This run uses the ASAP7 PDK with modified .lib files. The gates' delay, capacitance and power values were changed, so the results differ from those of the original ASAP7. The other PDK files (.lef, .gds, wire RC) are unchanged.

$ cat src/rtl/full_adder.sv
// Registered WIDTH-bit adder with grouped carry-lookahead, ripple between groups.
// Optional zero/ovf flag outputs are compiled in with FULL_ADDER_FLAGS_EN.
module full_adder #(
    parameter int WIDTH     = 1,
    parameter int CLA_GROUP = 4
) (
    input  logic             clk,
    input  logic             rst,
    input  logic             in_valid,
    input  logic [WIDTH-1:0] a,
    input  logic [WIDTH-1:0] b,
    input  logic             cin,
    output logic [WIDTH-1:0] s,
    output logic             cout,
    output logic             out_valid
`ifdef FULL_ADDER_FLAGS_EN
    ,
    output logic             zero,
    output logic             ovf
`endif
);

    // A group wider than the operand (e.g. the 1-bit default) collapses to one group.
    localparam int GRP  = (CLA_GROUP < 1) ? 1 :
                          (CLA_GROUP > WIDTH) ? WIDTH : CLA_GROUP;
    localparam int NGRP = (WIDTH + GRP - 1) / GRP;

    logic [WIDTH-1:0] g;
    logic [WIDTH-1:0] p;
    logic [WIDTH-1:0] sum_n;
    logic             cout_n;

    assign g = a & b;
    assign p = a ^ b;

    for (genvar gi = 0; gi < NGRP; gi++) begin : grp
        localparam int BASE = gi * GRP;
        localparam int LEN  = (WIDTH - BASE < GRP) ? (WIDTH - BASE) : GRP;

        logic           ci;
        logic           co;
        logic [LEN-1:0] gl;
        logic [LEN-1:0] pl;
        logic [LEN:0]   cl;

        if (gi == 0) begin : g_first
            assign ci = cin;
        end else begin : g_next
            assign ci = grp[gi-1].co;
        end

        assign gl = g[BASE +: LEN];
        assign pl = p[BASE +: LEN];

        // Each carry is a flat sum of products of the group's g/p and its carry-in.
        always_comb begin
            logic acc;
            logic term;
            acc  = 1'b0;
            term = 1'b0;
            cl   = '0;
            cl[0] = ci;
            for (int k = 0; k < LEN; k++) begin
                acc = ci;
                for (int m = 0; m <= k; m++) begin
                    acc = acc & pl[m];
                end
                for (int j = 0; j <= k; j++) begin
                    term = gl[j];
                    for (int m = j + 1; m <= k; m++) begin
                        term = term & pl[m];
                    end
                    acc = acc | term;
                end
                cl[k+1] = acc;
            end
        end

        assign sum_n[BASE +: LEN] = pl ^ cl[LEN-1:0];
        assign co                 = cl[LEN];
    end

    assign cout_n = grp[NGRP-1].co;

    logic [WIDTH-1:0] s_q;
    logic [WIDTH-1:0] s_d;
    logic             cout_q;
    logic             cout_d;
    logic             valid_q;

    always_comb begin
        s_d    = s_q;
        cout_d = cout_q;
        if (in_valid) begin
            s_d    = sum_n;
            cout_d = cout_n;
        end
    end

    always_ff @(posedge clk) begin
        if (rst) begin
            s_q     <= '0;
            cout_q  <= 1'b0;
            valid_q <= 1'b0;
        end else begin
            s_q     <= s_d;
            cout_q  <= cout_d;
            valid_q <= in_valid;
        end
    end

    assign s         = s_q;
    assign cout      = cout_q;
    assign out_valid = valid_q;

`ifdef FULL_ADDER_FLAGS_EN
    logic msb_carry_in;
    logic zero_q;
    logic zero_d;
    logic ovf_q;
    logic ovf_d;

    // Carry into the MSB recovered from its sum bit: s = p ^ c.
    assign msb_carry_in = sum_n[WIDTH-1] ^ p[WIDTH-1];

    always_comb begin
        zero_d = zero_q;
        ovf_d  = ovf_q;
        if (in_valid) begin
            zero_d = ~|sum_n;
            ovf_d  = cout_n ^ msb_carry_in;
        end
    end

    always_ff @(posedge clk) begin
        if (rst) begin
            zero_q <= 1'b0;
            ovf_q  <= 1'b0;
        end else begin
            zero_q <= zero_d;
            ovf_q  <= ovf_d;
        end
    end

    assign zero = zero_q;
    assign ovf  = ovf_q;
`endif

endmodule

$ cat config.mk
export PLATFORM = asap7
export DESIGN_NAME = full_adder
export DESIGN_NICKNAME = d
export VERILOG_FILES = /design/src/rtl/full_adder.sv
export SDC_FILE = /design/constraint.sdc
export NUM_CORES = 1
export LEC_CHECK = 0
export BUFFER_PORTS_ARGS = -buffer_cell BUFx2_ASAP7_75t_R
export CORE_AREA = 1 1 5.1 5.3
export CORNER = TC
export DETAILED_ROUTE_END_ITERATION = 10
export DIE_AREA = 0 0 6.1 6.3
export GPL_ROUTABILITY_DRIVEN = 1
export SLEW_MARGIN = 20
export SYNTH_ARGS = -nofsm -noshare
export SYNTH_HDL_FRONTEND = slang
export SYNTH_SLANG_ARGS = --single-unit
export TC_NLDM_LIB_FILES = /design/modified/asap7sc7p5t_AO_RVT_TT_nldm_211120.lib /design/modified/asap7sc7p5t_INVBUF_RVT_TT_nldm_220122.lib /design/modified/asap7sc7p5t_OA_RVT_TT_nldm_211120.lib /design/modified/asap7sc7p5t_SIMPLE_RVT_TT_nldm_211120.lib /design/modified/asap7sc7p5t_SEQ_RVT_TT_nldm_220123.lib
$ cat constraint.sdc
# times in ps, capacitances in fF
create_clock -name clk -period 120 [get_ports clk]
set_clock_uncertainty 10 [all_clocks]
set_input_delay 24 -clock clk [delete_from_list [all_inputs] [get_ports clk]]
set_output_delay 24 -clock clk [all_outputs]
set_load 10 [all_outputs]
$ cat asap7_excerpts/config.mk
# Some lines of asap7/config.mk
# A value set with ?= is a default, which the design's own settings replace.
export DONT_USE_CELLS          = *x1p*_ASAP7* *xp*_ASAP7*
export DONT_USE_CELLS          += SDF* ICG*
export IO_PLACER_H             ?= M4
export IO_PLACER_V             ?= M5
export MIN_ROUTING_LAYER       ?= M2
export MIN_CLK_ROUTING_LAYER   ?= M4
export MAX_ROUTING_LAYER       ?= M7
$ cat asap7_excerpts/tech.lef
# Some lines of asap7/lef/asap7_tech_1x_201209.lef
LAYER M2
  TYPE ROUTING ;
  DIRECTION HORIZONTAL ;
  WIDTH 0.018 ;
  PITCH 0.045 0.036 ;
END M2
LAYER M3
  TYPE ROUTING ;
  DIRECTION VERTICAL ;
  PITCH 0.036 ;
  WIDTH 0.018 ;
END M3
LAYER M4
  TYPE ROUTING ;
  DIRECTION HORIZONTAL ;
  PITCH 0.048 ;
  WIDTH 0.024 ;
END M4
LAYER M5
  TYPE ROUTING ;
  DIRECTION VERTICAL ;
  PITCH 0.048 ;
  WIDTH 0.024 ;
END M5
LAYER M6
  TYPE ROUTING ;
  DIRECTION HORIZONTAL ;
  PITCH 0.064 ;
  WIDTH 0.032 ;
END M6
LAYER M7
  TYPE ROUTING ;
  DIRECTION VERTICAL ;
  PITCH 0.064 ;
  WIDTH 0.032 ;
  TYPE ROUTING ;
  DIRECTION VERTICAL ;
END M7
# Some lines of asap7/lef/asap7sc7p5t_28_R_1x_220121a.lef
SITE asap7sc7p5t
  CLASS CORE ;
  SIZE 0.054 BY 0.270 ;
END asap7sc7p5t
$ cat asap7_excerpts/setRC.tcl
# Some lines of asap7/setRC.tcl
# kohm/um and fF/um, for estimates until the routed wires are extracted.
set_layer_rc -layer M2 -resistance 4.62311E-02 -capacitance 1.84542E-01
set_layer_rc -layer M3 -resistance 3.63251E-02 -capacitance 1.53955E-01
set_layer_rc -layer M4 -resistance 2.03083E-02 -capacitance 1.89434E-01
set_layer_rc -layer M5 -resistance 1.93005E-02 -capacitance 1.71593E-01
set_layer_rc -layer M6 -resistance 1.18619E-02 -capacitance 1.76146E-01
set_layer_rc -layer M7 -resistance 1.25311E-02 -capacitance 1.47030E-01
set_wire_rc -signal -resistance 3.23151E-02 -capacitance 1.73323E-01
set_wire_rc -clock -resistance 5.13971E-02 -capacitance 1.44549E-01
$ cat asap7_excerpts/modified/cells.lib
/* modified .lib: these are not the original PDK's values */
/* An excerpt, not the whole library; the values are the modified ones that the flow read. It holds,
   for a selection of cell families, the type with the most instances after synthesis of run 1. Some
   cells of the worst setup path after layout of run 1 are included. Delay tables are given for some
   arcs of that path, cut to the rows and columns near its slews and loads. Further tables are
   examples, with their first few index points only. All files have the units and conditions of the
   first. Everything else is left out. */
/* /design/modified/asap7sc7p5t_INVBUF_RVT_TT_nldm_220122.lib (modified) */
library (asap7sc7p5t_INVBUF_RVT_TT_nldm_211120) {
  delay_model : table_lookup;
  capacitive_load_unit (1,ff);
  leakage_power_unit : "1pW";
  time_unit : "1ps";
  voltage_unit : "1V";
  input_threshold_pct_fall : 50;
  input_threshold_pct_rise : 50;
  nom_voltage : 0.7;
  output_threshold_pct_fall : 50;
  output_threshold_pct_rise : 50;
  slew_lower_threshold_pct_fall : 10;
  slew_lower_threshold_pct_rise : 10;
  slew_upper_threshold_pct_fall : 90;
  slew_upper_threshold_pct_rise : 90;
  lu_table_template (delay_template_7x7_x1) {
    variable_1 : input_net_transition;
    variable_2 : total_output_net_capacitance;
  }
  cell (BUFx6f_ASAP7_75t_R) {
    area : 0.1458;
    leakage_power () {
      value : 912.677;
    }
    pin (Y) {
      direction : output;
      function : "A";
      timing () {
        related_pin : "A";
        timing_sense : positive_unate;
        timing_type : combinational;
        cell_rise (delay_template_7x7_x1) {
          index_1 ("10, 20");
          index_2 ("5.76, 11.52");
          values ( \
            "20.72, 25.4045", \
            "24.3454, 29.0104" \
          );
        }
      }
    }
    pin (A) {
      direction : input;
      capacitance : 1.17881;
      rise_capacitance : 1.17766;
      fall_capacitance : 1.17881;
    }
  }
  cell (INVx1_ASAP7_75t_R) {
    area : 0.04374;
    leakage_power () {
      value : 146.826;
    }
    pin (Y) {
      direction : output;
      function : "!A";
    }
    pin (A) {
      direction : input;
      capacitance : 0.886497;
      rise_capacitance : 0.886497;
      fall_capacitance : 0.886095;
    }
  }
  cell (INVx2_ASAP7_75t_R) {
    area : 0.05832;
    pin (Y) {
      direction : output;
      function : "!A";
      timing () {
        related_pin : "A";
        timing_sense : negative_unate;
        timing_type : combinational;
        cell_rise (delay_template_7x7_x1) {
          index_1 ("10, 20, 40");
          index_2 ("1.44, 2.88");
          values ( \
            "7.28583, 9.84491", \
            "9.74222, 13.0409", \
            "13.0846, 17.6735" \
          );
        }
      }
    }
    pin (A) {
      direction : input;
      capacitance : 1.70572;
      rise_capacitance : 1.70572;
      fall_capacitance : 1.704;
    }
  }
}
/* /design/modified/asap7sc7p5t_OA_RVT_TT_nldm_211120.lib (modified) */
library (asap7sc7p5t_OA_RVT_TT_nldm_211120) {
  lu_table_template (delay_template_7x7_x1) {
    variable_1 : input_net_transition;
    variable_2 : total_output_net_capacitance;
  }
  power_lut_template (power_template_7x7_x1) {
    variable_1 : input_transition_time;
    variable_2 : total_output_net_capacitance;
  }
  cell (OA211x2_ASAP7_75t_R) {
    area : 0.11664;
    leakage_power () {
      value : 255.098;
    }
    pin (Y) {
      direction : output;
      function : "(A1 * B * C) + (A2 * B * C)";
      timing () {
        related_pin : "A1";
        timing_sense : positive_unate;
        timing_type : combinational;
        cell_rise (delay_template_7x7_x1) {
          index_1 ("5, 10, 20");
          index_2 ("1.44, 2.88, 5.76");
          values ( \
            "24.7467, 28.6851, 35.2605", \
            "26.0722, 30.0154, 36.5831", \
            "28.9836, 32.9127, 39.4609" \
          );
        }
      }
      internal_power () {
        related_pin : "C";
        when : "(!A1 * A2 * B)";
        rise_power (power_template_7x7_x1) {
          index_1 ("5, 10");
          index_2 ("1.44, 2.88");
          values ( \
            "0.207994, 0.214826", \
            "0.205816, 0.212802" \
          );
        }
      }
    }
    pin (A1) {
      direction : input;
      capacitance : 0.63452;
      rise_capacitance : 0.62806;
      fall_capacitance : 0.63452;
    }
    pin (A2) {
      direction : input;
      capacitance : 0.67198;
      rise_capacitance : 0.671646;
      fall_capacitance : 0.67198;
    }
    pin (B) {
      direction : input;
      capacitance : 0.511956;
      rise_capacitance : 0.511956;
      fall_capacitance : 0.503814;
    }
    pin (C) {
      direction : input;
      capacitance : 0.52579;
      rise_capacitance : 0.52579;
      fall_capacitance : 0.514613;
    }
  }
}
/* /design/modified/asap7sc7p5t_SIMPLE_RVT_TT_nldm_211120.lib (modified) */
library (asap7sc7p5t_SIMPLE_RVT_TT_nldm_211120) {
  lu_table_template (delay_template_7x7_x1) {
    variable_1 : input_net_transition;
    variable_2 : total_output_net_capacitance;
  }
  power_lut_template (power_template_7x7_x1) {
    variable_1 : input_transition_time;
    variable_2 : total_output_net_capacitance;
  }
  cell (AND2x2_ASAP7_75t_R) {
    area : 0.08748;
    leakage_power () {
      value : 236.662;
    }
    pin (Y) {
      direction : output;
      function : "(A * B)";
      timing () {
        related_pin : "A";
        timing_sense : positive_unate;
        timing_type : combinational;
        cell_rise (delay_template_7x7_x1) {
          index_1 ("5, 10, 20");
          index_2 ("1.44, 2.88, 5.76");
          values ( \
            "14.7162, 17.4298, 22.1446", \
            "15.6335, 18.339, 23.0719", \
            "17.3819, 20.0827, 24.8035" \
          );
        }
      }
    }
    pin (A) {
      direction : input;
      capacitance : 0.671823;
      rise_capacitance : 0.671823;
      fall_capacitance : 0.653443;
    }
    pin (B) {
      direction : input;
      capacitance : 0.731588;
      rise_capacitance : 0.731175;
      fall_capacitance : 0.731588;
    }
  }
  cell (FAx1_ASAP7_75t_R) {
    area : 0.20412;
    leakage_power () {
      value : 636.567;
    }
    pin (CON) {
      direction : output;
      function : "(!A * !B) + (!A * !CI) + (!B * !CI)";
      timing () {
        related_pin : "A";
        timing_sense : negative_unate;
        timing_type : combinational;
        cell_rise (delay_template_7x7_x1) {
          index_1 ("5, 10, 20");
          index_2 ("0.72, 1.44, 2.88");
          values ( \
            "13.9891, 18.0927, 26.2552", \
            "15.1543, 19.2972, 27.4496", \
            "17.2394, 21.377, 29.5619" \
          );
        }
      }
      internal_power () {
        related_pin : "CI";
        when : "(!A * B)";
        rise_power (power_template_7x7_x1) {
          index_1 ("5, 10");
          index_2 ("0.72, 1.44, 2.88");
          values ( \
            "0.17274, 0.173411, 0.174047", \
            "0.171519, 0.172109, 0.17289" \
          );
        }
      }
    }
    pin (SN) {
      direction : output;
      function : "(A * B * !CI) + (A * !B * CI) + (!A * B * CI) + (!A * !B * !CI)";
    }
    pin (A) {
      direction : input;
      capacitance : 2.22889;
      rise_capacitance : 2.22441;
      fall_capacitance : 2.22889;
    }
    pin (B) {
      direction : input;
      capacitance : 2.43599;
      rise_capacitance : 2.43495;
      fall_capacitance : 2.43599;
    }
    pin (CI) {
      direction : input;
      capacitance : 1.82324;
      rise_capacitance : 1.82061;
      fall_capacitance : 1.82324;
    }
  }
  cell (NAND2x1_ASAP7_75t_R) {
    area : 0.08748;
    leakage_power () {
      value : 219.878;
    }
    pin (Y) {
      direction : output;
      function : "(!A) + (!B)";
      timing () {
        related_pin : "A";
        timing_sense : negative_unate;
        timing_type : combinational;
        cell_rise (delay_template_7x7_x1) {
          index_1 ("5, 10, 20");
          index_2 ("0.72, 1.44");
          values ( \
            "7.57528, 9.73915", \
            "8.82752, 11.0624", \
            "11.498, 13.6908" \
          );
        }
      }
    }
    pin (A) {
      direction : input;
      capacitance : 1.42586;
      rise_capacitance : 1.42586;
      fall_capacitance : 1.37372;
    }
    pin (B) {
      direction : input;
      capacitance : 1.42608;
      rise_capacitance : 1.42393;
      fall_capacitance : 1.42608;
    }
  }
}
/* /design/modified/asap7sc7p5t_SEQ_RVT_TT_nldm_220123.lib (modified) */
library (asap7sc7p5t_SEQ_RVT_TT_nldm_220123) {
  lu_table_template (delay_template_7x7) {
    variable_1 : input_net_transition;
    variable_2 : total_output_net_capacitance;
  }
  power_lut_template (passive_power_template_7x1) {
    variable_1 : input_transition_time;
  }
  cell (DFFHQNx1_ASAP7_75t_R) {
    area : 0.2916;
    leakage_power () {
      value : 581.235;
    }
    pin (QN) {
      direction : output;
      function : "IQN";
      timing () {
        related_pin : "CLK";
        timing_sense : non_unate;
        timing_type : rising_edge;
        cell_fall (delay_template_7x7) {
          index_1 ("10, 20, 40");
          index_2 ("1.44, 2.88, 5.76");
          values ( \
            "48.1772, 55.8285, 67.261", \
            "51.1882, 58.838, 70.2734", \
            "56.3674, 64.0155, 75.4529" \
          );
        }
      }
    }
    pin (CLK) {
      direction : input;
      capacitance : 0.631399;
      rise_capacitance : 0.631041;
      fall_capacitance : 0.631399;
      internal_power () {
        when : "(!D * !QN)";
        fall_power (passive_power_template_7x1) {
          index_1 ("5, 10");
          values ( \
            "0.470546, 0.467732" \
          );
        }
      }
    }
    pin (D) {
      direction : input;
      capacitance : 0.743233;
      rise_capacitance : 0.743233;
      fall_capacitance : 0.739089;
    }
    ff (IQN,IQNN) {
      clocked_on : "CLK";
      next_state : "!D";
    }
  }
}
The following results are with the modified .lib, not the original.
# == Word-level counts from Yosys, hierarchy flattened ==
# Index checks and enable logic that the tools add are counted.
# classes
bitwise_logic,5
# op_table
op,count
bitwise AND 1 bit,2
bitwise XOR 1 bit,2
bitwise OR 1 bit,1
# totals
in_bits,6
word_cells,8
reg_bits,3
out_inout_bits,3

# == Depth between registers and ports, before layout ==
# Gate-level depths: netlist of run 1.
# depth
depth_word,3
ltp_mapped,3
mapped_depth_nobuf,3

# == Least setup slack after synthesis of run 1 ==
# Ideal clock, no wire load.
# synth_path
path_type,reg2reg
start,"register, netlist name s"
end,register s_q (netlist: s)
path_buffers,0
arrival_ps,127.1
period_less_slack_ps,155.9
setup_ps,18.8
t_required_ps,91.2
stages_incl_launch_ff,3
setup_slack_ps,-35.9
cell_sequence,DFFHQNx1 -> INVx1 -> OA211x2
# synth_rtl
item,line,text
"end signal, assigned",102,s_q <= '0;
"end signal, assigned",106,s_q <= s_d;
"end, declared",85,logic [WIDTH-1:0] s_q;

# == Worst setup path after layout of run 1 ==
# layout_path
start,register s_q (netlist: s)
end,output port s
# layout_rtl
item,line,text
"end, declared",13,"output logic [WIDTH-1:0] s,"
# No word-level cell between the ends.

# == Use of the excerpt's cells after synthesis of run 1 ==
# synth_cell_usage
lib_cell,count,total_area_um2
INVx1,4,0.175
DFFHQNx1,3,0.875
OA211x2,2,0.233
NAND2x1,2,0.175
FAx1,1,0.204
BUFx6f,1,0.146
AND2x2,1,0.087
total,14,1.895

# == Slew, load and delay along the final worst setup path of run 1 ==
# Extracted parasitics: loads include the wires, and delays are computed at the effective capacitance, not at the whole load.
# layout_path_start
path_type,reg2out
launch_clock_arrival_ps,38.3
# layout_arcs
lib_cell,arc,edge_in_out,input_wire_delay_ps,input_transition_ps,load_cap_fF,cell_delay_ps,out_arrival_ps
DFFHQNx1,CLK -> QN,rise -> fall,0.0,11.8,1.76,50.4,88.7
INVx2,A -> Y,fall -> rise,0.1,25.5,1.88,11.7,100.6
BUFx6f,A -> Y,rise -> rise,0.1,13.3,10.09,25.1,125.7
# layout_path_end
arrival_ps,126.5
t_required_ps,86.0
setup_slack_ps,-40.5

The following results are with the modified .lib, not the original.
==> qor.log, run 1 <==
qor: outcome.outcome complete, but fails checks
qor: outcome.failed_checks negative setup slack
qor: final_layout.post-route-util 0.246
qor: synthesis.syn_nets 21
qor: grt.grt_pass1_vias 171
qor: setup_path.worstPathRequired 86 ps
qor: clock_network.cts-root-to-sink-buffers 2
qor: final_layout.layout.nets 36
qor: synthesis.synth_cells 14
qor: place.hpwl 30.8 µm
qor: synthesis.synth_warn 1
qor: clock_network.cts-buffers-inserted 3
qor: grt.global_route.usage.total 0.0173
qor: final_layout.areaGrowthSynthToFinish 113%
qor: sta.timing.hold.ws 6.05 ps
qor: setup_path.critPathBufInv 2
qor: sta.tns -125 ps
qor: synthesis.synth.area.top_cells DFFHQNx1_ASAP7_75t_R (46%), OA211x2_ASAP7_75t_R (12%), FAx1_ASAP7_75t_R (11%), INVx1_ASAP7_75t_R (9.2%), NAND2x1_ASAP7_75t_R (9.2%)
qor: clock_network.tritoncts_clock_tree built
qor: synthesis.synth_seq_area_share 0.462
qor: sta.drv_slew 0
qor: sta.grt_setup_unrepaired yes
qor: synthesis.yosys_most_used_dff DFFHQNx1_ASAP7_75t_R
qor: synthesis.synth.cell_area 1.90 µm²
qor: setup_path.critical_path.cell_chain INVx2, BUFx6f
qor: grt.global_route.usage.m4 0.0103
qor: clock_network.cts_root_buf BUFx2_ASAP7_75t_R
qor: place.place_congestion 0.457
qor: sta.worst-slew-pin-transition 39.5 ps
qor: drt.avgRoutedWirePerCell 0.638 µm
qor: synthesis.synth.cells.most_frequent INVx1_ASAP7_75t_R (4), DFFHQNx1_ASAP7_75t_R (3), NAND2x1_ASAP7_75t_R (2), OA211x2_ASAP7_75t_R (2)
qor: power_and_ir_drop.power_density 23900 nW/µm²
qor: grt.global_route.peak_usage_layer M5
qor: drt.detailroute.via_count 162
qor: grt.grt_max_degree 6
qor: grt.m3_global_route_usage 0.0212
qor: final_layout.antennaDiodeCount 0
qor: drt.routed_via_density 2.79
qor: clock_network.worstSkewPairLatency 38 ps
qor: setup_path.worst_path_max_delay_cell DFFHQNx1_ASAP7_75t_R
qor: synthesis.synth_most_common_cell INVx1_ASAP7_75t_R
qor: grt.grt_pass1_wl 63 µm
qor: place.placement.io_buffers 8
qor: final_layout.layout-drive-gt1-share 0.714
qor: synthesis.synthDominantAreaCellType DFFHQNx1_ASAP7_75t_R
qor: synthesis.synthDistinctLibCells 7
qor: floorplanning.core_region_area 16.4 µm²
qor: floorplanning.die_area 38.4 µm²
qor: setup_path.crit_fanout 2
qor: clock_network.cts.reportedPaths.clkPinSlew 12 ps
qor: setup_path.cp_launch_type flop
qor: grt.m2_usage 0.0133
qor: clock_network.cts_max_level 1
qor: clock_network.cts.sink_count 3
qor: sta.final-hold-violation-count 0
qor: synthesis.postSynthRegisterBits 3
qor: drt.postRouteAntennaNets 0
qor: floorplanning.fp_rows 15
qor: setup_path.arrival 126 ps
qor: sta.timing.final.setup_violations 5
qor: setup_path.crit_type flop to output pin
qor: setup_path.worst_path_largest_cell_delay 50 ps
qor: drt.dr.pass1.iters 3
qor: hold_path.worstHoldPathType primary input to flop
qor: setup_path.end_kind output pin
qor: power_and_ir_drop.total_power 0.0000967 W
qor: synthesis.syn_area_per_cell 0.135 µm²
qor: sta.highest_attainable_clock_frequency 6.23 GHz
qor: floorplanning.boundaryPins 9
qor: sta.fin_crit_sh 1.34
qor: drt.iter_0_drt_violations 1
qor: synthesis.synthArstFlopShare 0
qor: flow_run.total_of_max_cap_violations 0
qor: power_and_ir_drop.static-leakage-power 7.18 nW
qor: sta.max_transition_margin 0.877
qor: drt.postRouteWirelength 37 µm
qor: floorplanning.initial_core_util 0.116
qor: synthesis.synth.top_cell.area_share 0.462
qor: floorplanning.chip_height 6.30 µm
qor: sta.fin_crit 160 ps
qor: floorplanning.die_w 6.10 µm
qor: setup_path.crit_family flip-flops
qor: grt.globalRoute.totalOverflow 0
qor: power_and_ir_drop.ir_drop 3440 µV
qor: final_layout.filler_cell_count 98
qor: drt.drc_errors 0
qor: sta.worst_slack -40.5 ps
[stage by stage]
stage	std cells	worst slack, ps	instance area [µm²]
floorplan	14	-15.9	1.92
global placement	53	-31.7	3.41
detailed placement	53	-31.1	3.41
CTS	57	-41.0	3.97
global route	58	-45.6	4.04
finish	58	-40.5	4.04
[power breakdown]
group | switching, W | internal (W) | total [W] | leakage (nW)
registers | 0.00000127 | 0.0000263 | 0.0000275 | 1.73
clock network | 0.0000171 | 0.0000264 | 0.0000436 | 0.799
logic | 0.0000160 | 0.00000952 | 0.0000255 | 4.65
[area by class of cell]
cell class	count	area, µm²	area share
well taps	30	0.875	0.217
flip-flops and latches	3	0.875	0.217
clock buffers	4	0.335	0.0830
repair buffers	11	1.05	0.260
multi-input cells	6	0.700	0.173
inverters	4	0.204	0.0505
[metal layers]
metal  part of all wire  vias to the layer above  wire, µm
M7                    0                        -         0
M1                    -                       66         -
M4                 0.14                       10         5
M6                    0                        0         0
M2                 0.19                       70         7
M3                 0.35                       16        13
M5                 0.27                        0        10
[cells by family (layout without fill, tap and decap cells)]
kind of cell    count (synthesis)  after routing  share of synthesized area
buf+inv                         5             19                      0.169
flops                           3              3                      0.462
simple gates                    3              3                      0.138
compound gates                  2              2                      0.123
fa+ha+maj                       1              1                      0.108
[worst paths after layout]
kind	cells past startpoint	startpoint	slack, ps	end
setup / recovery	2	s	-40	s
hold / removal	2	in_valid	6	out_valid
setup reg to reg	3	s	-5	s
hold reg to reg	3	cout	83	cout
[registers in the layout, indices dropped and copies added (netlist names)]
signal,cells
out_valid,1
cout,1
s,1
[cell usage in the layout, fill, tap and decap left out, drive strengths merged]
master  netlist  routed
FA            1       1
NAND2         2       2
DFFHQN        3       3
INV           4       4
OA211         2       2
BUF           1      15
AND2          1       1
[repair_timing]
item | CTS | global route
gates cloned | 0 | 0
endpoints found under the setup margin | 5 | 5
hold endpoints to repair | 0 | 1
setup buffers | 2 | 2
resized for setup | 9 | 0
hold buffers | 0 | 1
Power figures use the tool's default switching activity.
==> inputs of run 2 (changes only) <==
--- a/config.mk
+++ b/config.mk
@@ -6,11 +6,14 @@
 export NUM_CORES = 1
 export LEC_CHECK = 0
 export BUFFER_PORTS_ARGS = -buffer_cell BUFx2_ASAP7_75t_R
+export CELL_PAD_IN_SITES_DETAIL_PLACEMENT = 0
+export CELL_PAD_IN_SITES_GLOBAL_PLACEMENT = 2
 export CORE_AREA = 1 1 5.1 5.3
 export CORNER = TC
 export DETAILED_ROUTE_END_ITERATION = 10
 export DIE_AREA = 0 0 6.1 6.3
 export GPL_ROUTABILITY_DRIVEN = 1
+export PLACE_DENSITY_LB_ADDON = 0.1
 export SLEW_MARGIN = 20
 export SYNTH_ARGS = -nofsm -noshare
 export SYNTH_HDL_FRONTEND = slang
The following results are with the modified .lib, not the original.
==> qor.log, run 2 (synthesis results as in run 1) <==
qor: setup_path.arrival 128 ps [was 126 ps]
qor: drt.dr.pass1.iters 2 [was 3]
qor: final_layout.areaGrowthSynthToFinish 109% [was 113%]
qor: clock_network.cts_max_level 1 [unchanged]
qor: sta.max_transition_margin 0.878 [was 0.877]
qor: sta.final-hold-violation-count 0 [unchanged]
qor: sta.timing.final.setup_violations 5 [unchanged]
qor: hold_path.worstHoldPathType primary input to flop [unchanged]
qor: grt.grt_pass1_wl 63 µm [unchanged]
qor: clock_network.cts-root-to-sink-buffers 2 [unchanged]
qor: clock_network.cts.sink_count 3 [unchanged]
qor: power_and_ir_drop.int_power 0.0000620 W [was 0.0000622 W]
qor: drt.postRouteAntennaNets 0 [unchanged]
qor: drt.detailroute.via_count 149 [was 162]
qor: floorplanning.fp_rows 15 [unchanged]
qor: final_layout.layout.nets 35 [was 36]
qor: floorplanning.die_w 6.10 µm [unchanged]
qor: floorplanning.boundaryPins 9 [unchanged]
qor: sta.grt_setup_unrepaired yes [unchanged]
qor: drt.postRouteWirelength 38 µm [was 37 µm]
qor: floorplanning.core_region_area 16.4 µm² [unchanged]
qor: final_layout.layout-drive-gt1-share 0.704 [was 0.714]
qor: grt.grt_pass1_vias 201 [was 171]
qor: power_and_ir_drop.share_clk_of_total_power 0.457 [was 0.451]
qor: setup_path.worst_path_max_delay_cell DFFHQNx1_ASAP7_75t_R [unchanged]
qor: drt.drc_errors 0 [unchanged]
qor: setup_path.crit_type flop to output pin [unchanged]
qor: sta.worst-slew-pin-transition 39.0 ps [was 39.5 ps]
qor: clock_network.cts-buffers-inserted 3 [unchanged]
qor: final_layout.layout.cells.most_common BUFx2_ASAP7_75t_R [unchanged]
qor: power_and_ir_drop.ir_drop 3550 µV [was 3440 µV]
qor: power_and_ir_drop.switching_power 0.0000350 W [was 0.0000344 W]
qor: place.place_congestion 0.475 [was 0.457]
qor: power_and_ir_drop.total_power 0.0000970 W [was 0.0000967 W]
qor: power_and_ir_drop.combPwrFrac 0.260 [was 0.264]
qor: place.placement.io_buffers 8 [unchanged]
qor: power_and_ir_drop.power_density 24500 nW/µm² [was 23900 nW/µm²]
qor: place.hpwl 33.3 µm [was 30.8 µm]
qor: setup_path.cp_launch_type flop [unchanged]
qor: final_layout.layout.cells.non_filler 57 [was 58]
qor: setup_path.reg2regPathDepth 3 [unchanged]
qor: sta.fin_crit_sh 1.35 [was 1.34]
qor: place.numPlacedInstances 53 [unchanged]
qor: final_layout.most-common-layout-cells BUFx2_ASAP7_75t_R (8), DFFHQNx1_ASAP7_75t_R (3), BUFx6f_ASAP7_75t_R (3) [was BUFx2_ASAP7_75t_R (9), DFFHQNx1_ASAP7_75t_R (3), BUFx6f_ASAP7_75t_R (3)]
qor: grt.globalRoute.totalOverflow 0 [unchanged]
qor: sta.fin_crit 162 ps [was 160 ps]
qor: setup_path.critical_path.cell_chain INVx2, BUFx6f [unchanged]
qor: clock_network.cts.reportedPaths.clkPinSlew 13 ps [was 12 ps]
qor: power_and_ir_drop.static-leakage-power 7.03 nW [was 7.18 nW]
qor: floorplanning.die_area 38.4 µm² [unchanged]
qor: setup_path.worst_path_largest_cell_delay 51 ps [was 50 ps]
qor: drt.avgRoutedWirePerCell 0.667 µm [was 0.638 µm]
qor: setup_path.worstPathRequired 86 ps [about the same]
qor: final_layout.antennaDiodeCount 0 [unchanged]
qor: power_and_ir_drop.share_seq_of_total_power 0.284 [was 0.285]
qor: flow_run.total_of_max_cap_violations 0 [unchanged]
qor: grt.grt_max_degree 6 [unchanged]
qor: outcome.failed_checks negative setup slack [unchanged]
qor: drt.routed_via_density 2.61 [was 2.79]
qor: setup_path.crit_fanout 2 [unchanged]
qor: drt.iter_0_drt_violations 4 [was 1]
qor: sta.drv_slew 0 [unchanged]
qor: place.place_ws -30.9 ps [was -31.1 ps]
qor: floorplanning.initial_core_util 0.116 [unchanged]
qor: grt.global_route.usage.total 0.0154 [was 0.0173]
qor: outcome.outcome complete, but fails checks [unchanged]
qor: sta.highest_attainable_clock_frequency 6.19 GHz [was 6.23 GHz]
qor: clock_network.worstSkewPairLatency 39 ps [was 38 ps]
qor: power_and_ir_drop.power.share.switching 0.361 [was 0.356]
qor: floorplanning.chip_height 6.30 µm [unchanged]
qor: clock_network.cts_root_buf BUFx2_ASAP7_75t_R [unchanged]
qor: sta.worst_slack -41.6 ps [was -40.5 ps]
qor: hold_path.number_of_cells_on_the_worst_hold_path 3 [was 2]
qor: clock_network.tritoncts_clock_tree built [unchanged]
qor: setup_path.end_kind output pin [unchanged]
run 2: cell types whose count changed in the layout (fill, tap and decap cells not counted):
cell,previous run,this run
BUFx2_ASAP7_75t_R,9,8
run 2: path summary, 6_finish.rpt:
check / slack (ps) / endpoint / from
max: -42 / cout / cout
min: 1 / out_valid / rst
max reg2reg: -5 / cout / cout
min reg2reg: 83 / s / s
run 2: critical path, delay by kind of cell, from the launching register on:
| family | cells | cell delay (ps) |
|---|---|---|
| buffers and inverters | 2 | 37 |
| DFF | 1 | 51 |
run 2: timing repair:
item,CTS,global route
setup endpoints to repair,5,5
hold buffers,0,0
setup buffers,1,1
gates resized for setup,9,0
run 2: power by group through the flow:
| stage | logic (W) | registers, W | clock network, W |
|---|---|---|---|
| global placement | 0.0000231 | 0.0000281 | 0 |
| finish | 0.0000252 | 0.0000275 | 0.0000443 |
| floorplan | 0.0000171 | 0.0000281 | 0 |
| detailed placement | 0.0000231 | 0.0000281 | 0 |
| CTS | 0.0000255 | 0.0000275 | 0.0000447 |
| global route | 0.0000262 | 0.0000276 | 0.0000462 |
run 2: area by class of cell:
class	instances	area [µm²]
Fill cell	92	12.4
Inverter	4	0.204
Timing Repair Buffer	10	0.977
Sequential cell	3	0.875
Tap cell	30	0.875
Clock buffer	4	0.335
Multi-Input combinational cell	6	0.700
run 2: per-stage QoR:
step | TNS [ps] | util | hold slack, ps | area, µm²
after floorplan | -31.8 | - | 24.4 | 1.92
after global placement | -68.8 | 0.208 | 44.3 | 3.41
after detailed placement | -69.8 | 0.208 | 44.1 | 3.41
after CTS | -128 | 0.242 | 1.59 | 3.97
after global routing | -146 | 0.242 | 1.26 | 3.97
final | -126 | 0.242 | 1.26 | 3.97
run 2: per-layer routing:
layer | global-route usage | up-vias | wire, µm
M1 | - | 64 | -
M2 | 0.0174 | 67 | 11
M3 | 0.0195 | 12 | 13
M4 | 0.0252 | 6 | 8
M5 | 0.0185 | 0 | 5
M6 | 0 | 0 | 0
M7 | 0 | - | 0
==> inputs of run 3 (changes only) <==
--- a/config.mk
+++ b/config.mk
@@ -5,6 +5,7 @@
 export SDC_FILE = /design/constraint.sdc
 export NUM_CORES = 1
 export LEC_CHECK = 0
+export ABC_AREA = 1
 export BUFFER_PORTS_ARGS = -buffer_cell BUFx2_ASAP7_75t_R
 export CELL_PAD_IN_SITES_DETAIL_PLACEMENT = 0
 export CELL_PAD_IN_SITES_GLOBAL_PLACEMENT = 2
The following results are with the modified .lib, not the original.
==> qor.log, run 3 <==
qor: final_layout.stdcell_area 4.14 µm² [was 3.97 µm²]
qor: synthesis.postSynthRegisterBits 3 [unchanged]
qor: setup_path.arrival 128 ps [about the same]
qor: floorplanning.core_region_area 16.4 µm² [unchanged]
qor: outcome.failed_checks negative setup slack [unchanged]
qor: power_and_ir_drop.share_seq_of_total_power 0.282 [was 0.284]
qor: synthesis.synth_warn 1 [unchanged]
qor: grt.grt_pass1_vias 187 [was 201]
qor: synthesis.synth.cells.most_frequent INVx1_ASAP7_75t_R (4), DFFHQNx1_ASAP7_75t_R (3), AOI21x1_ASAP7_75t_R (2), OR2x2_ASAP7_75t_R (2) [was INVx1_ASAP7_75t_R (4), DFFHQNx1_ASAP7_75t_R (3), NAND2x1_ASAP7_75t_R (2), OA211x2_ASAP7_75t_R (2)]
qor: sta.max_transition_margin 0.904 [was 0.878]
qor: final_layout.most-common-layout-cells BUFx2_ASAP7_75t_R (9), INVx1_ASAP7_75t_R (3), DFFHQNx1_ASAP7_75t_R (3), BUFx6f_ASAP7_75t_R (3) [was BUFx2_ASAP7_75t_R (8), DFFHQNx1_ASAP7_75t_R (3), BUFx6f_ASAP7_75t_R (3)]
qor: synthesis.synth_most_common_cell INVx1_ASAP7_75t_R [unchanged]
qor: synthesis.synth-adder-area-share 0.100 [was 0.108]
qor: setup_path.worstPathRequired 86 ps [about the same]
qor: outcome.outcome complete, but fails checks [unchanged]
qor: drt.dr_wl_m3 13 µm [unchanged]
qor: drt.drc_errors 0 [unchanged]
qor: flow_run.total_of_max_cap_violations 0 [unchanged]
qor: setup_path.cp_launch_type flop [unchanged]
qor: hold_path.hold_path_end out_valid [unchanged]
qor: setup_path.worstReg2RegEnd cout [unchanged]
qor: drt.detailroute.via_count 172 [was 149]
qor: power_and_ir_drop.static-leakage-power 7.34 nW [was 7.03 nW]
qor: final_layout.layout.nets 37 [was 35]
qor: setup_path.crit_fanout 2 [unchanged]
qor: drt.avgRoutedWirePerCell 0.661 µm [was 0.667 µm]
qor: sta.final-hold-violation-count 0 [unchanged]
qor: power_and_ir_drop.combPwrFrac 0.268 [was 0.260]
qor: clock_network.cts_max_level 1 [unchanged]
qor: power_and_ir_drop.total_power 0.0000986 W [was 0.0000970 W]
qor: setup_path.reg2regPathDepth 3 [unchanged]
qor: power_and_ir_drop.ir_drop 3610 µV [was 3550 µV]
qor: clock_network.cts.sink_count 3 [unchanged]
qor: synthesis.dominant_combinational_cell_family_by_area_after_synthesis simple AND/OR/NAND/NOR gates [was buffers and inverters]
qor: power_and_ir_drop.power_density 23800 nW/µm² [was 24500 nW/µm²]
qor: sta.highest_attainable_clock_frequency 6.18 GHz [was 6.19 GHz]
qor: grt.global_route.usage.total 0.0165 [was 0.0154]
qor: floorplanning.initial_core_util 0.124 [was 0.116]
qor: hold_path.hold_wc_startpoint in_valid [was rst]
qor: final_layout.layout-drive-gt1-share 0.655 [was 0.704]
qor: sta.timing.final.setup_violations 3 [was 5]
qor: sta.fin_crit_sh 1.35 [about the same]
qor: floorplanning.boundaryPins 9 [unchanged]
qor: sta.grt_setup_unrepaired yes [unchanged]
qor: place.postPlaceCellArea 3.51 µm² [was 3.41 µm²]
qor: clock_network.cts.reportedPaths.clkPinSlew 13 ps [about the same]
qor: synthesis.synth.area.top_cells DFFHQNx1_ASAP7_75t_R (43%), AOI21x1_ASAP7_75t_R (11%), FAx1_ASAP7_75t_R (10%), INVx1_ASAP7_75t_R (8.6%), OR2x2_ASAP7_75t_R (8.6%) [was DFFHQNx1_ASAP7_75t_R (46%), OA211x2_ASAP7_75t_R (12%), FAx1_ASAP7_75t_R (11%), INVx1_ASAP7_75t_R (9.2%), NAND2x1_ASAP7_75t_R (9.2%)]
qor: drt.dr.pass1.iters 1 [was 2]
qor: hold_path.worstHoldPathType primary input to flop [unchanged]
qor: synthesis.synthDominantAreaCellType DFFHQNx1_ASAP7_75t_R [unchanged]
qor: synthesis.synth_compound_area_frac 0.114 [was 0.123]
qor: power_and_ir_drop.switching_power 0.0000366 W [was 0.0000350 W]
qor: hold_path.number_of_cells_on_the_worst_hold_path 2 [was 3]
qor: setup_path.crit_type flop to output pin [unchanged]
qor: sta.worst-slew-pin-transition 30.6 ps [was 39.0 ps]
qor: drt.iter_0_drt_violations 0 [was 4]
qor: drt.m4_length 7 µm [was 8 µm]
qor: drt.postRouteAntennaNets 0 [unchanged]
qor: drt.routedLengthm2 11 µm [unchanged]
qor: synthesis.synthArstFlopShare 0 [unchanged]
qor: grt.grt_max_degree 6 [unchanged]
qor: power_and_ir_drop.int_power 0.0000620 W [about the same]
qor: place.hpwl 35.6 µm [was 33.3 µm]
qor: synthesis.synth.top_cell.area_share 0.429 [was 0.462]
qor: synthesis.synth_simple_gate_area_share 0.243 [was 0.138]
qor: synthesis.synth_cells 16 [was 14]
qor: floorplanning.fp_rows 15 [unchanged]
qor: clock_network.worstSkewPairLatency 39 ps [about the same]
qor: final_layout.layout.cells.most_common BUFx2_ASAP7_75t_R [unchanged]
qor: synthesis.yosys_most_used_dff DFFHQNx1_ASAP7_75t_R [unchanged]
qor: synthesis.synthesized_area_fraction_occupied_by_xor_and_xnor_cells 0 [unchanged]
qor: synthesis.syn_area_per_cell 0.128 µm² [was 0.135 µm²]
qor: place.place_congestion 0.466 [was 0.475]
qor: clock_network.post-cts-setup-buffers 0 [was 1]
qor: synthesis.synth_seq_area_share 0.429 [was 0.462]
qor: setup_path.r2r_setup_slack 11 ps [was -5 ps]
qor: synthesis.synthDistinctLibCells 9 [was 7]
qor: clock_network.cts_root_buf BUFx2_ASAP7_75t_R [unchanged]
qor: final_layout.areaGrowthSynthToFinish 103% [was 109%]
qor: final_layout.antennaDiodeCount 0 [unchanged]
qor: floorplanning.die_area 38.4 µm² [unchanged]
qor: setup_path.end_kind output pin [unchanged]
qor: floorplanning.chip_height 6.30 µm [unchanged]
qor: sta.fin_crit 162 ps [about the same]
qor: power_and_ir_drop.share_clk_of_total_power 0.450 [was 0.457]
qor: clock_network.tritoncts_clock_tree built [unchanged]
qor: synthesis.syn_nets 23 [was 21]
qor: sta.worst_slack -41.9 ps [was -41.6 ps]
qor: grt.grt_pass1_wl 64 µm [was 63 µm]
qor: floorplanning.die_w 6.10 µm [unchanged]
qor: clock_network.cts-buffers-inserted 3 [unchanged]
qor: place.placement.io_buffers 8 [unchanged]
qor: drt.routed_via_density 2.92 [was 2.61]
qor: synthesis.synth.cell_area 2.04 µm² [was 1.90 µm²]
qor: setup_path.critical_path.reg2reg.startpoint cout [unchanged]
qor: final_layout.post-route-util 0.252 [was 0.242]
qor: sta.drv_slew 0 [unchanged]
qor: grt.globalRoute.totalOverflow 0 [unchanged]
qor: drt.postRouteWirelength 39 µm [was 38 µm]
qor: power_and_ir_drop.power.share.switching 0.371 [was 0.361]
qor: clock_network.cts-root-to-sink-buffers 2 [unchanged]
[run 3: changes by cell type after synthesis]
| cell | change |
|---|---|
| OA211x2_ASAP7_75t_R | -2 |
| AND2x4_ASAP7_75t_R | +1 |
| AOI21x1_ASAP7_75t_R | +2 |
| OR2x2_ASAP7_75t_R | +2 |
| BUFx6f_ASAP7_75t_R | -1 |
| NAND2x1_ASAP7_75t_R | -1 |
| INVx2_ASAP7_75t_R | +1 |
[run 3: logic make-up after synthesis]
group | after synthesis
buffers and inverters | 5
AND/OR/NAND/NOR | 5
flip-flops | 3
AO/OA/AOI/OAI | 2
adder cells (fa/ha/maj) | 1
[run 3: area by class of cell]
| cell class | instances | area, µm² |
|---|---|---|
| fillers | 92 | 12.3 |
| multi-input cells | 8 | 0.933 |
| flip-flops and latches | 3 | 0.875 |
| repair buffers | 9 | 0.875 |
| well taps | 30 | 0.875 |
| clock buffers | 4 | 0.335 |
| inverters | 5 | 0.248 |
[run 3: critical path, cell delays in order, from the launching register on]
cell and delay (ps):
DFFHQNx1_ASAP7_75t_R 54, INVx2_ASAP7_75t_R 11, BUFx6f_ASAP7_75t_R 24
[run 3: power by group through the flow]
stage	registers, W	logic (W)	clock network, W
after floorplan	0.0000283	0.0000173	0
after global placement	0.0000284	0.0000240	0
after detailed placement	0.0000284	0.0000241	0
after CTS	0.0000278	0.0000268	0.0000452
after global routing	0.0000279	0.0000274	0.0000474
final	0.0000278	0.0000264	0.0000443
[run 3: what timing repair did]
item	4_1_cts	5_1_grt
hold endpoints to repair	1	0
gates resized for setup	9	0
hold buffers	1	0
gates cloned	0	0
endpoints found under the setup margin	3	3
[run 3: worst max-delay path by stage]
stage,start,endpoint,slack [ps],cells after the start
6_report,s,s,-42,2
5_1_grt,s,s,-47,2
4_1_cts,s,s,-43,2
3_5_place_dp,b,s,-22,5
3_3_place_gp,b,s,-20,5
2_1_floorplan,cout,cout,-9,3
[run 3: per-layer routing]
layer  share of wire  vias to the layer above  GRT usage
M2              0.28                       86     0.0164
M7                 0                        -          0
M4              0.18                        6     0.0149
M5              0.18                        0     0.0337
M3              0.33                       12     0.0212
M6                 0                        0          0
M1                 -                       68          -
[run 3: through the flow]
step / std cells / TNS [ps] / setup slack, ps / hold slack (ps)
floorplan: 16 / -9.02 / -9.02 / 8.77
global placement: 54 / -53.2 / -19.5 / 34.7
detailed placement: 54 / -55.3 / -21.6 / 34.9
CTS: 59 / -123 / -43.3 / 5.11
global route: 59 / -132 / -46.6 / 4.75
finish: 59 / -120 / -41.9 / 5.40
